<file path="src/rtl/rst_ctrl.sv">
// Reset controller: synchronised rstn release, hold counter,
// soft reset requests and a saturating soft reset count.
module rst_ctrl #(
  parameter int SYNC_STAGES = 2,
  parameter int HOLD_CYCLES = 8,
  parameter int CNT_W       = 4
) (
  input  logic       clk,
  input  logic       rstn,
  input  logic       sw_rst_req,
  output logic       rst_out_n,
  output logic       rst_busy,
  output logic       rst_done,
  output logic [7:0] soft_cnt
);

  typedef enum logic [1:0] {
    ASSERT,
    RUN,
    SOFT
  } state_t;

  localparam logic [CNT_W-1:0] LAST =
    CNT_W'(HOLD_CYCLES - 1);

  logic [SYNC_STAGES-1:0] r_sync;
  logic                   w_rstn_s;

  state_t     r_state;
  state_t     w_state_nx;
  logic [CNT_W-1:0] r_cnt;
  logic [CNT_W-1:0] w_cnt_nx;
  logic       r_out_n;
  logic       w_out_n_nx;
  logic       r_done;
  logic       w_done_nx;
  logic [7:0] r_soft_cnt;
  logic [7:0] w_soft_cnt_nx;

  assign w_rstn_s  = r_sync[SYNC_STAGES-1];
  assign rst_out_n = r_out_n;
  assign rst_busy  = ~r_out_n;
  assign rst_done  = r_done;
  assign soft_cnt  = r_soft_cnt;

  // Release synchroniser: clears at once, fills with ones.
  always_ff @(posedge clk or negedge rstn) begin
    if (!rstn) begin
      r_sync <= '0;
    end else begin
      r_sync <= {r_sync[SYNC_STAGES-2:0], 1'b1};
    end
  end

  // State, counter and registered outputs.
  always_ff @(posedge clk or negedge rstn) begin
    if (!rstn) begin
      r_state    <= ASSERT;
      r_cnt      <= '0;
      r_out_n    <= 1'b0;
      r_done     <= 1'b0;
      r_soft_cnt <= 8'd0;
    end else begin
      r_state    <= w_state_nx;
      r_cnt      <= w_cnt_nx;
      r_out_n    <= w_out_n_nx;
      r_done     <= w_done_nx;
      r_soft_cnt <= w_soft_cnt_nx;
    end
  end

  // Next state: hold counting and soft request handling.
  always_comb begin
    w_state_nx    = r_state;
    w_cnt_nx      = r_cnt;
    w_out_n_nx    = r_out_n;
    w_done_nx     = 1'b0;
    w_soft_cnt_nx = r_soft_cnt;
    unique case (r_state)
      ASSERT: begin
        w_out_n_nx = 1'b0;
        if (!w_rstn_s) begin
          w_cnt_nx = '0;
        end else if (r_cnt == LAST) begin
          w_state_nx = RUN;
          w_out_n_nx = 1'b1;
          w_done_nx  = 1'b1;
          w_cnt_nx   = '0;
        end else begin
          w_cnt_nx = r_cnt + 1'b1;
        end
      end
      RUN: begin
        w_out_n_nx = 1'b1;
        if (sw_rst_req) begin
          w_state_nx = SOFT;
          w_out_n_nx = 1'b0;
          w_cnt_nx   = '0;
        end
      end
      SOFT: begin
        w_out_n_nx = 1'b0;
        if (r_cnt == LAST) begin
          w_state_nx = RUN;
          w_out_n_nx = 1'b1;
          w_done_nx  = 1'b1;
          w_cnt_nx   = '0;
          if (r_soft_cnt != 8'hFF) begin
            w_soft_cnt_nx = r_soft_cnt + 8'd1;
          end
        end else begin
          w_cnt_nx = r_cnt + 1'b1;
        end
      end
      default: begin
        w_state_nx = ASSERT;
        w_out_n_nx = 1'b0;
        w_cnt_nx   = '0;
      end
    endcase
  end

endmodule

</file>
<file path="config.mk">
export PLATFORM = ihp-sg13g2
export DESIGN_NAME = rst_ctrl
export DESIGN_NICKNAME = d
export VERILOG_FILES = /design/src/rtl/rst_ctrl.sv
export SDC_FILE = /design/constraint.sdc
export NUM_CORES = 1
export LEC_CHECK = 0
export BUFFER_PORTS_ARGS = -buffer_cell sg13g2_buf_2
export CAP_MARGIN = 20
export CORE_MARGIN = 20
export CORE_UTILIZATION = 35
export CTS_CLUSTER_DIAMETER = 30
export DETAILED_ROUTE_END_ITERATION = 12
export PLACE_DENSITY = 0.53
export SYNTH_ARGS = -nofsm -noshare
export SYNTH_HDL_FRONTEND = slang
export SYNTH_SLANG_ARGS = --single-unit
export TNS_END_PERCENT = 1
</file>
<file path="constraint.sdc">
create_clock -name clk -period 1.2 [get_ports clk]
set_input_delay 0.18 -clock clk [delete_from_list [all_inputs] [get_ports clk]]
set_output_delay 0.18 -clock clk [all_outputs]
set_load 0.01 [all_outputs]
</file>
==> flow_metrics.py, run 1 <==
metrics = {
    "outcome": {
        "status": "completed",
    },
    "setup_path": {
        "r2r_cells": 4,
        "endpoint_kind": "flip-flop",
        "crit_type": "flip-flop to flip-flop",
        "cp.arrival_ns": 1.12,
        "cp.required_ns": 1.27,
        "rr_startpoint": "soft_cnt[0]",
        "critical_path.startpoint_type": "flip-flop",
        "r2r_slack_ns": 0.15,
        "crit_fanout": 7,
        "reg2reg_to": "soft_cnt[5]",
    },
    "timing": {
        "period_share": 0.873,
        "fmax_mhz": 955,
        "timing.final.max_slew_violations": 0,
        "hold_viol": 0,
        "period_minus_slack_ns": 1.05,
        "tns_ns": 0,
        "drv_fanout": 0,
        "worst_pin_slew_ns": 0.277,
        "fin_skew_ns": 0.000702,
        "fin_ws_ns": 0.153,
        "slew_headroom": 0.890,
        "rsz0062_at_grt": "no",
        "setup_viol": 0,
    },
    "route": {
        "vias_per_cell": 5.71,
        "postRouteAntennaNets": 0,
        "routed_wl_mm": 2.00,
        "drtIter0Drc": 20,
        "dr.pass1.iters": 4,
        "vias": 565,
        "avgRoutedWirePerCell_um": 20.2,
        "drt_drc_violations_left": 0,
    },
    "yosys": {
        "yosys_most_used_dff": "dfrbpq_1",
        "yosys_warnings": 1,
        "netlist.area_leader.share": 0.612,
        "synth_top_area_cell": "dfrbpq_1",
        "synth_nets": 80,
        "synth_cells": 77,
        "ys_ff_latch": 18,
        "synthTopCellsByArea": "dfrbpq_1, a21oi_1, nand3_1",
        "syn_area_per_cell_um2": 18.7,
        "ys_seq_area_frac": 0.612,
        "synth_most_common_cell": "dfrbpq_1",
        "syn_area_um2": 1440,
        "netlist_top_cells_count": "dfrbpq_1, a21oi_1",
        "yosys.cell_types.count": 20,
    },
    "grt": {
        "grt.overflow.total": 0,
        "grt_pass1_wl_mm": 3.19,
        "grtUsageTotal": 0.0287,
        "antenna_found_initial": 0,
        "grt_max_degree": 9,
        "grt_pass1_vias": 546,
    },
    "power": {
        "clkPwrFrac": 0.148,
        "power_density_nw_per_um2": 869,
        "swShare": 0.210,
        "pwr-share-comb": 0.129,
        "pwr-share-seq": 0.723,
        "ir_worst_vdd_v": 0.00370,
        "p_int_uw": 1120,
        "p_sw_uw": 298,
        "p_leak_uw": 0.146,
    },
    "placement": {
        "dpl-instance-area_um2": 1570,
        "hpwlAfterDp_mm": 1.58,
        "io_buffers": 13,
        "place_worst_setup_slack_ns": 0.171,
        "routabilityCongestion": 0.458,
    },
    "finish": {
        "area_growth_pct": 13.1,
        "nNetsFinal": 102,
        "fill_cells": 237,
        "drive_gt1_frac": 0.222,
        "final_cell_area_um2": 1630,
        "diodes": 0,
    },
    "hold_path": {
        "min_path_type": "input port to flip-flop",
        "worstHoldStart": "sw_rst_req",
        "worstHoldPathCells": 3,
        "min_to": "r_state[1]",
    },
    "clock_tree": {
        "clock_sinks": 18,
        "cts_buffer_depth": 2,
        "cts_hold_buf": 0,
        "insertion_delay_ns": 0.18,
        "clk_pin_slew_worst_paths_ns": 0.05,
        "cts_root_buf": "buf_2",
        "cts_tree": "done",
        "cts_setup_buffers": 0,
        "htree_num_levels": 2,
        "cts_resized": 0,
        "cts_made_buffers": 5,
    },
    "floorplanning": {
        "core_area_um2": 3860,
        "die-area_um2": 10800,
        "n_tap_cell": 0,
        "die_x_um": 104,
        "initial_core_util": 0.373,
        "dieHeight_um": 104,
        "io_pins": 14,
        "num_rows": 16,
    },
    "job": {
        "maxCapViolCount": 0,
    },
}
-- worst max path at each step --
stage	from	endpoint	depth (start not counted)
6_report	soft_cnt[0]	soft_cnt[5]	4
3_5_place_dp	soft_cnt[0]	soft_cnt[5]	4
2_1_floorplan	soft_cnt[0]	soft_cnt[5]	4
3_3_place_gp	soft_cnt[0]	soft_cnt[5]	4
5_1_grt	soft_cnt[0]	soft_cnt[5]	4
4_1_cts	soft_cnt[0]	soft_cnt[5]	4
-- per-stage QoR --
step,hold slack (ns),total power (µW),std cells,util
after detailed placement,0.184,1220,92,0.407
after global placement,0.185,1220,92,0.407
after floorplan,0.184,1140,77,-
after global routing,0.155,1480,99,0.422
after CTS,0.157,1430,99,0.422
final,0.164,1420,99,0.422
-- power groups by stage --
| stage | clock, µW | combinational, µW | sequential (µW) |
|---|---|---|---|
| 2_1_floorplan | 0 | 112 | 1030 |
| 3_3_place_gp | 0 | 187 | 1030 |
| 3_5_place_dp | 0 | 188 | 1040 |
| 4_1_cts | 218 | 188 | 1020 |
| 5_1_grt | 243 | 207 | 1040 |
| 6_report | 210 | 182 | 1020 |
-- final cells by class --
class	instances	area (µm²)	share of cell area
Sequential cell	18	882	0.541
Tie cell	1	7.26	0.00445
Multi-Input combinational cell	53	524	0.322
Clock inverter	2	10.9	0.00668
Inverter	5	27.2	0.0167
Clock buffer	5	45.4	0.0278
Timing Repair Buffer	15	132	0.0813
-- layer usage --
metal | routed length (µm) | global-route usage | vias up
Metal5 | 0 | 0 | -
Metal4 | 21 | 0 | 0
Metal3 | 862 | 0.0468 | 10
Metal2 | 1110 | 0.0710 | 237
Metal1 | - | - | 318
-- kinds of logic after synthesis --
kind of cell	share of synthesized area
buf+inv	0.0189
simple gates	0.248
mux	0.0252
flops	0.612
compound gates	0.0907
other cells	0.00504
-- worst max-delay path, cell delays in order (launching register included) --
cell      delay, ns
dfrbpq_1       0.25
nand3_1        0.14
nor4_2         0.25
nand3_1        0.15
mux2_1         0.15
-- registers in the layout, summed over array words and instances (netlist names) --
name	cells
soft_cnt	8
r_cnt	4
r_state	2
r_sync	2
rst_done	1
rst_out_n	1
-- cell usage in the layout, fill, tap and decap left out --
master    netlist  final
buf_2           0     18
tiehi           1      1
or2_1           2      2
and2_1          2      2
nand2_1         5      5
nor2_1          5      5
nor3_1          2      2
nor2b_1         5      5
buf_1           0      2
nand2_2         1      1
inv_1           5      7
a21o_1          1      1
nor4_2          1      1
a21oi_1         8      8
and3_1          3      3
dfrbpq_1       18     18
nand2b_1        2      2
nand4_1         2      2
nand2b_2        2      2
mux2_1          2      2
nand3_1         5      5
o21ai_1         5      5
(Power assumes the default switching activity.)
==> run 2, diff against run 1 <==
==> constraint.sdc (replaced) <==
create_clock -name clk -period 1.2 [get_ports clk]
set_input_delay 0.06 -clock clk [delete_from_list [all_inputs] [get_ports clk]]
set_output_delay 0.06 -clock clk [all_outputs]
set_load 0.01 [all_outputs]
==> run 2 against run 1 <==
  * Sequential share of layout area unchanged
  * Clock skew up 0.0077 ns
  * Maximum frequency down 0.11%
  * Critical path type unchanged
==> flow_metrics.py, run 2 (synthesis gave the netlist of run 1 again) <==
metrics = {
    "timing": {
        "fin_ws_ns": 0.152,
        "fin_skew_ns": 0.00843,
        "slew_headroom": 0.885,
        "drv_fanout": 0,
        "setup_viol": 0,
        "hold_viol": 0,
        "fmax_mhz": 954,
        "period_minus_slack_ns": 1.05,
        "worst_pin_slew_ns": 0.288,
        "rsz0062_at_grt": "no",
        "period_share": 0.874,
        "tns_ns": 0,
        "timing.final.max_slew_violations": 0,
    },
    "grt": {
        "grt_pass1_wl_mm": 3.14,
        "antenna_found_initial": 0,
        "grt_pass1_vias": 543,
        "grt_max_degree": 9,
        "grt.overflow.total": 0,
        "grtUsageTotal": 0.0286,
    },
    "clock_tree": {
        "cts_buffer_depth": 2,
        "cts_tree": "done",
        "cts_hold_buf": 0,
        "cts_made_buffers": 5,
        "clk_pin_slew_worst_paths_ns": 0.06,
        "insertion_delay_ns": 0.19,
        "htree_num_levels": 2,
        "cts_resized": 0,
        "cts_setup_buffers": 0,
        "clock_sinks": 18,
        "cts_root_buf": "buf_2",
    },
    "setup_path": {
        "critical_path.cell_chain": "nand3_1 -> nor4_2 -> nand3_1 -> mux2_1",
        "endpoint_kind": "flip-flop",
        "path_buf_inv": 0,
        "crit_fanout": 7,
        "critical_path.startpoint_type": "flip-flop",
        "crit_slowest_cell": "dfrbpq_1",
        "cp.required_ns": 1.28,
        "critPathTopFamily": "simple AND/OR/NAND/NOR gates",
        "crit_type": "flip-flop to flip-flop",
        "cp.arrival_ns": 1.13,
        "path_common_cell": "nand3_1",
        "cp_slowest_stage_delay_ns": 0.25,
    },
    "power": {
        "power_density_nw_per_um2": 872,
        "totalPowerFinal_uw": 1420,
        "ir_worst_vdd_v": 0.00383,
        "p_leak_uw": 0.143,
    },
    "placement": {
        "hpwlAfterDp_mm": 1.52,
        "routabilityCongestion": 0.457,
        "io_buffers": 13,
        "place_worst_setup_slack_ns": 0.165,
        "dpl-instance-area_um2": 1570,
    },
    "floorplanning": {
        "n_tap_cell": 0,
        "die_x_um": 104,
        "dieHeight_um": 104,
        "die-area_um2": 10800,
        "initial_core_util": 0.373,
        "num_rows": 16,
        "io_pins": 14,
        "core_area_um2": 3860,
    },
    "finish": {
        "diodes": 0,
        "area_growth_pct": 13.1,
        "drive_gt1_frac": 0.222,
        "largest_register_ffs": 8,
        "final_cell_mix": "buf_2, dfrbpq_1, a21oi_1",
        "final_cell_area_um2": 1630,
        "nNetsFinal": 102,
    },
    "route": {
        "vias": 546,
        "drt_drc_violations_left": 0,
        "postRouteAntennaNets": 0,
        "routed_wl_mm": 2.00,
        "avgRoutedWirePerCell_um": 20.2,
        "dr.pass1.iters": 3,
        "drtIter0Drc": 30,
        "vias_per_cell": 5.52,
    },
    "job": {
        "maxCapViolCount": 0,
    },
    "outcome": {
        "status": "completed",
    },
    "hold_path": {
        "min_path_type": "input port to flip-flop",
    },
}
run 2: power by group:
group | switching, µW | internal, µW | total [µW]
clock network | 130 | 87.7 | 218
logic | 101 | 78.1 | 179
registers | 71.4 | 952 | 1020
total | 302 | 1120 | 1420
run 2: worst paths after layout:
path | startpoint | end | slack, ns | cells past startpoint
worst max-delay path | soft_cnt[0] | soft_cnt[5] | 0.15 | 4
worst min-delay path | sw_rst_req | r_state[1] | 0.04 | 3
worst max register to register | soft_cnt[0] | soft_cnt[5] | 0.15 | 4
worst min register to register | r_sync[0] | r_sync[1] | 0.20 | 0
max in group asynchronous | rstn | soft_cnt[1] | 0.84 | 2
min in group asynchronous | rstn | r_cnt[3] | 0.05 | 1
run 2: layout make-up:
type	count	area (µm²)
clock buffer	5	45.4
clock inverter	2	10.9
fill	247	2230
inverter	5	27.2
multi-input combinational	53	524
sequential	18	882
tie	1	7.26
timing repair buffer	15	132
run 2: worst min-delay path: cells and delay by family:
family / cells / cell delay [ns]
AO/OA/AOI/OAI: 1 / 0.04
AND/OR/NAND/NOR: 1 / 0.03
buffers and inverters: 1 / 0.06
run 2: through the flow:
stage	hold slack, ns	cells	utilization
5_1_grt	0.0363	99	0.422
4_1_cts	0.0335	99	0.422
3_3_place_gp	0.185	92	0.407
3_5_place_dp	0.186	92	0.407
6_report	0.0398	99	0.422
2_1_floorplan	0.156	77	-
run 2: metal layers:
metal | part of all wire | vias to the layer above | routed length [µm] | track usage
Metal5 | 0 | - | 0 | 0
Metal4 | 0.0020 | 0 | 4 | 0
Metal3 | 0.43 | 2 | 854 | 0.0464
Metal2 | 0.57 | 225 | 1140 | 0.0710
Metal1 | - | 319 | - | -
==> run 3, diff against run 2 <==
--- a/config.mk
+++ b/config.mk
@@ -5,6 +5,7 @@
 export SDC_FILE = /design/constraint.sdc
 export NUM_CORES = 1
 export LEC_CHECK = 0
+export ABC_AREA = 1
 export BUFFER_PORTS_ARGS = -buffer_cell sg13g2_buf_2
 export CAP_MARGIN = 20
 export CORE_MARGIN = 20
==> run 3 against run 2 <==
  * Via count is 15% higher
  * Hold slack better by 0.017 ns
  * Die area increased by 2.6%
  * Final area rose by 5.0%
  * Sequential power down 7%
  * Routed wire length is 7.9% higher
  * Clock power about the same
  * Combinational power down 17%
  * Maximum frequency rose by 0.55%
  * Power down 7.6%
  * Clock skew about the same
  * Critical endpoint unchanged
  * Highest routed layer unchanged
==> flow_metrics.py, run 3 <==
metrics = {
    "route": {
        "routed_wl_mm": 2.16,
        "avgRoutedWirePerCell_um": 17.8,
        "postRouteAntennaNets": 0,
        "drtIter0Drc": 7,
        "vias_per_cell": 5.21,
        "vias": 630,
        "drt_drc_violations_left": 0,
        "dr.pass1.iters": 4,
    },
    "job": {
        "maxCapViolCount": 0,
    },
    "clock_tree": {
        "cts_resized": 0,
        "clk_pin_slew_worst_paths_ns": 0.06,
        "cts_hold_buf": 0,
        "cts_made_buffers": 5,
        "cts_tree": "done",
        "insertion_delay_ns": 0.19,
        "cts_buffer_depth": 2,
        "cts_root_buf": "buf_2",
        "htree_num_levels": 2,
        "clock_sinks": 18,
        "cts_setup_buffers": 0,
    },
    "yosys": {
        "yosys.cell_types.count": 17,
        "ys_ff_latch": 18,
        "synthTopCellsByArea": "dfrbpq_1, nand2_1, nor2_1",
        "syn_area_um2": 1500,
        "synth_top_area_cell": "dfrbpq_1",
        "netlist_top_cells_count": "nand2_1, dfrbpq_1, inv_1",
        "yosys_most_used_dff": "dfrbpq_1",
        "ys_seq_area_frac": 0.588,
        "syn_area_per_cell_um2": 15.8,
        "synth_cells": 95,
        "netlist.area_leader.share": 0.588,
        "yosys_warnings": 1,
        "synth_nets": 98,
        "synth_most_common_cell": "nand2_1",
    },
    "grt": {
        "grt_pass1_wl_mm": 3.64,
        "grtUsageTotal": 0.0313,
        "grt_max_degree": 9,
        "antenna_found_initial": 0,
        "grt_pass1_vias": 645,
        "grt.overflow.total": 0,
    },
    "timing": {
        "drv_fanout": 0,
        "slew_headroom": 0.913,
        "fin_skew_ns": 0.00826,
        "fmax_mhz": 959,
        "setup_viol": 0,
        "period_minus_slack_ns": 1.04,
        "worst_pin_slew_ns": 0.217,
        "timing.final.max_slew_violations": 0,
        "rsz0062_at_grt": "no",
        "tns_ns": 0,
        "holdWs_ns": 0.0567,
        "period_share": 0.869,
        "hold_viol": 0,
    },
    "finish": {
        "multi_input_area_um2": 506,
        "fill_cells": 248,
        "regArea_um2": 882,
        "area_growth_pct": 14.0,
        "largest_register_ffs": 8,
        "nNetsFinal": 124,
        "final_common_cell": "nand2_1",
        "final_cell_mix": "nand2_1, buf_2, dfrbpq_1",
        "final_cells": 121,
        "final_cell_area_um2": 1710,
        "drive_gt1_frac": 0.198,
        "diodes": 0,
    },
    "setup_path": {
        "startpoint": "soft_cnt[0]",
        "r2r_slack_ns": 0.16,
        "r2r_cells": 7,
        "endpoint": "soft_cnt[5]",
        "crit_fanout": 6,
        "crit_type": "flip-flop to flip-flop",
        "cp.required_ns": 1.28,
        "cp.arrival_ns": 1.12,
        "endpoint_kind": "flip-flop",
        "rr_startpoint": "soft_cnt[0]",
        "critical_path.startpoint_type": "flip-flop",
        "reg2reg_to": "soft_cnt[5]",
    },
    "placement": {
        "dpl-instance-area_um2": 1650,
        "routabilityCongestion": 0.485,
        "io_buffers": 13,
        "hpwlAfterDp_mm": 1.71,
        "dp_cells": 114,
    },
    "hold_path": {
        "min_path_type": "input port to flip-flop",
    },
    "outcome": {
        "status": "completed",
    },
    "floorplanning": {
        "die_x_um": 105,
        "io_pins": 14,
        "dieHeight_um": 105,
        "n_tap_cell": 0,
        "die-area_um2": 11100,
        "initial_core_util": 0.380,
        "core_area_um2": 3950,
        "num_rows": 16,
    },
    "power": {
        "totalPowerFinal_uw": 1310,
        "ir_worst_vdd_v": 0.00426,
        "power_density_nw_per_um2": 767,
        "p_leak_uw": 0.145,
    },
}
==> run 3: worst min-delay path by stage <==
stage / start / end / slack, ns / depth (start not counted)
after global routing: sw_rst_req / r_state[1] / 0.05 / 3
after global placement: r_sync[0] / r_sync[1] / 0.19 / 0
final: sw_rst_req / r_state[1] / 0.06 / 3
after detailed placement: r_sync[0] / r_sync[1] / 0.19 / 0
after floorplan: rstn / r_cnt[0] / 0.16 / 0
after CTS: sw_rst_req / r_state[1] / 0.05 / 3
==> run 3: cells by family (layout without fill, tap and decap cells) <==
logic type / count (synthesis) / count (layout) / share of synthesized area
XOR/XNOR: 3 / 3 / 0.0290
AND/OR/NAND/NOR: 46 / 46 / 0.248
flip-flops: 18 / 18 / 0.588
other: 1 / 1 / 0.00484
AO/OA/AOI/OAI: 10 / 10 / 0.0605
buffers and inverters: 17 / 43 / 0.0701
==> run 3: area by class of cell <==
| type | count | share of cell area |
|---|---|---|
| Multi-Input combinational cell | 59 | 0.296 |
| Sequential cell | 18 | 0.515 |
| Inverter | 16 | 0.0530 |
| Tie cell | 1 | 0.00424 |
| Clock buffer | 5 | 0.0265 |
| Clock inverter | 2 | 0.00636 |
| Timing Repair Buffer | 20 | 0.0986 |
==> run 3: metrics by stage <==
step | utilization | worst slack, ns
2_1_floorplan | - | 0.202
3_3_place_gp | 0.419 | 0.227
3_5_place_dp | 0.419 | 0.166
4_1_cts | 0.433 | 0.139
5_1_grt | 0.433 | 0.0698
6_report | 0.433 | 0.157
==> run 3: worst max-delay path: stages (launching register included) <==
cell,delay [ns]
dfrbpq_1,0.24
nand3_1,0.12
nor3_1,0.14
nand4_1,0.17
buf_1,0.13
nand2_1,0.04
nand2_1,0.05
nand2_1,0.03
==> run 3: metal layers <==
metal	GRT usage	wire length [µm]
Metal2	0.0727	1030
Metal5	0	0
Metal3	0.0544	1110
Metal4	0	18
==> run 3: report_power, final <==
part           switching, µW  internal [µW]
clock network            128           87.7
registers               33.6            914
logic                   85.0           64.3
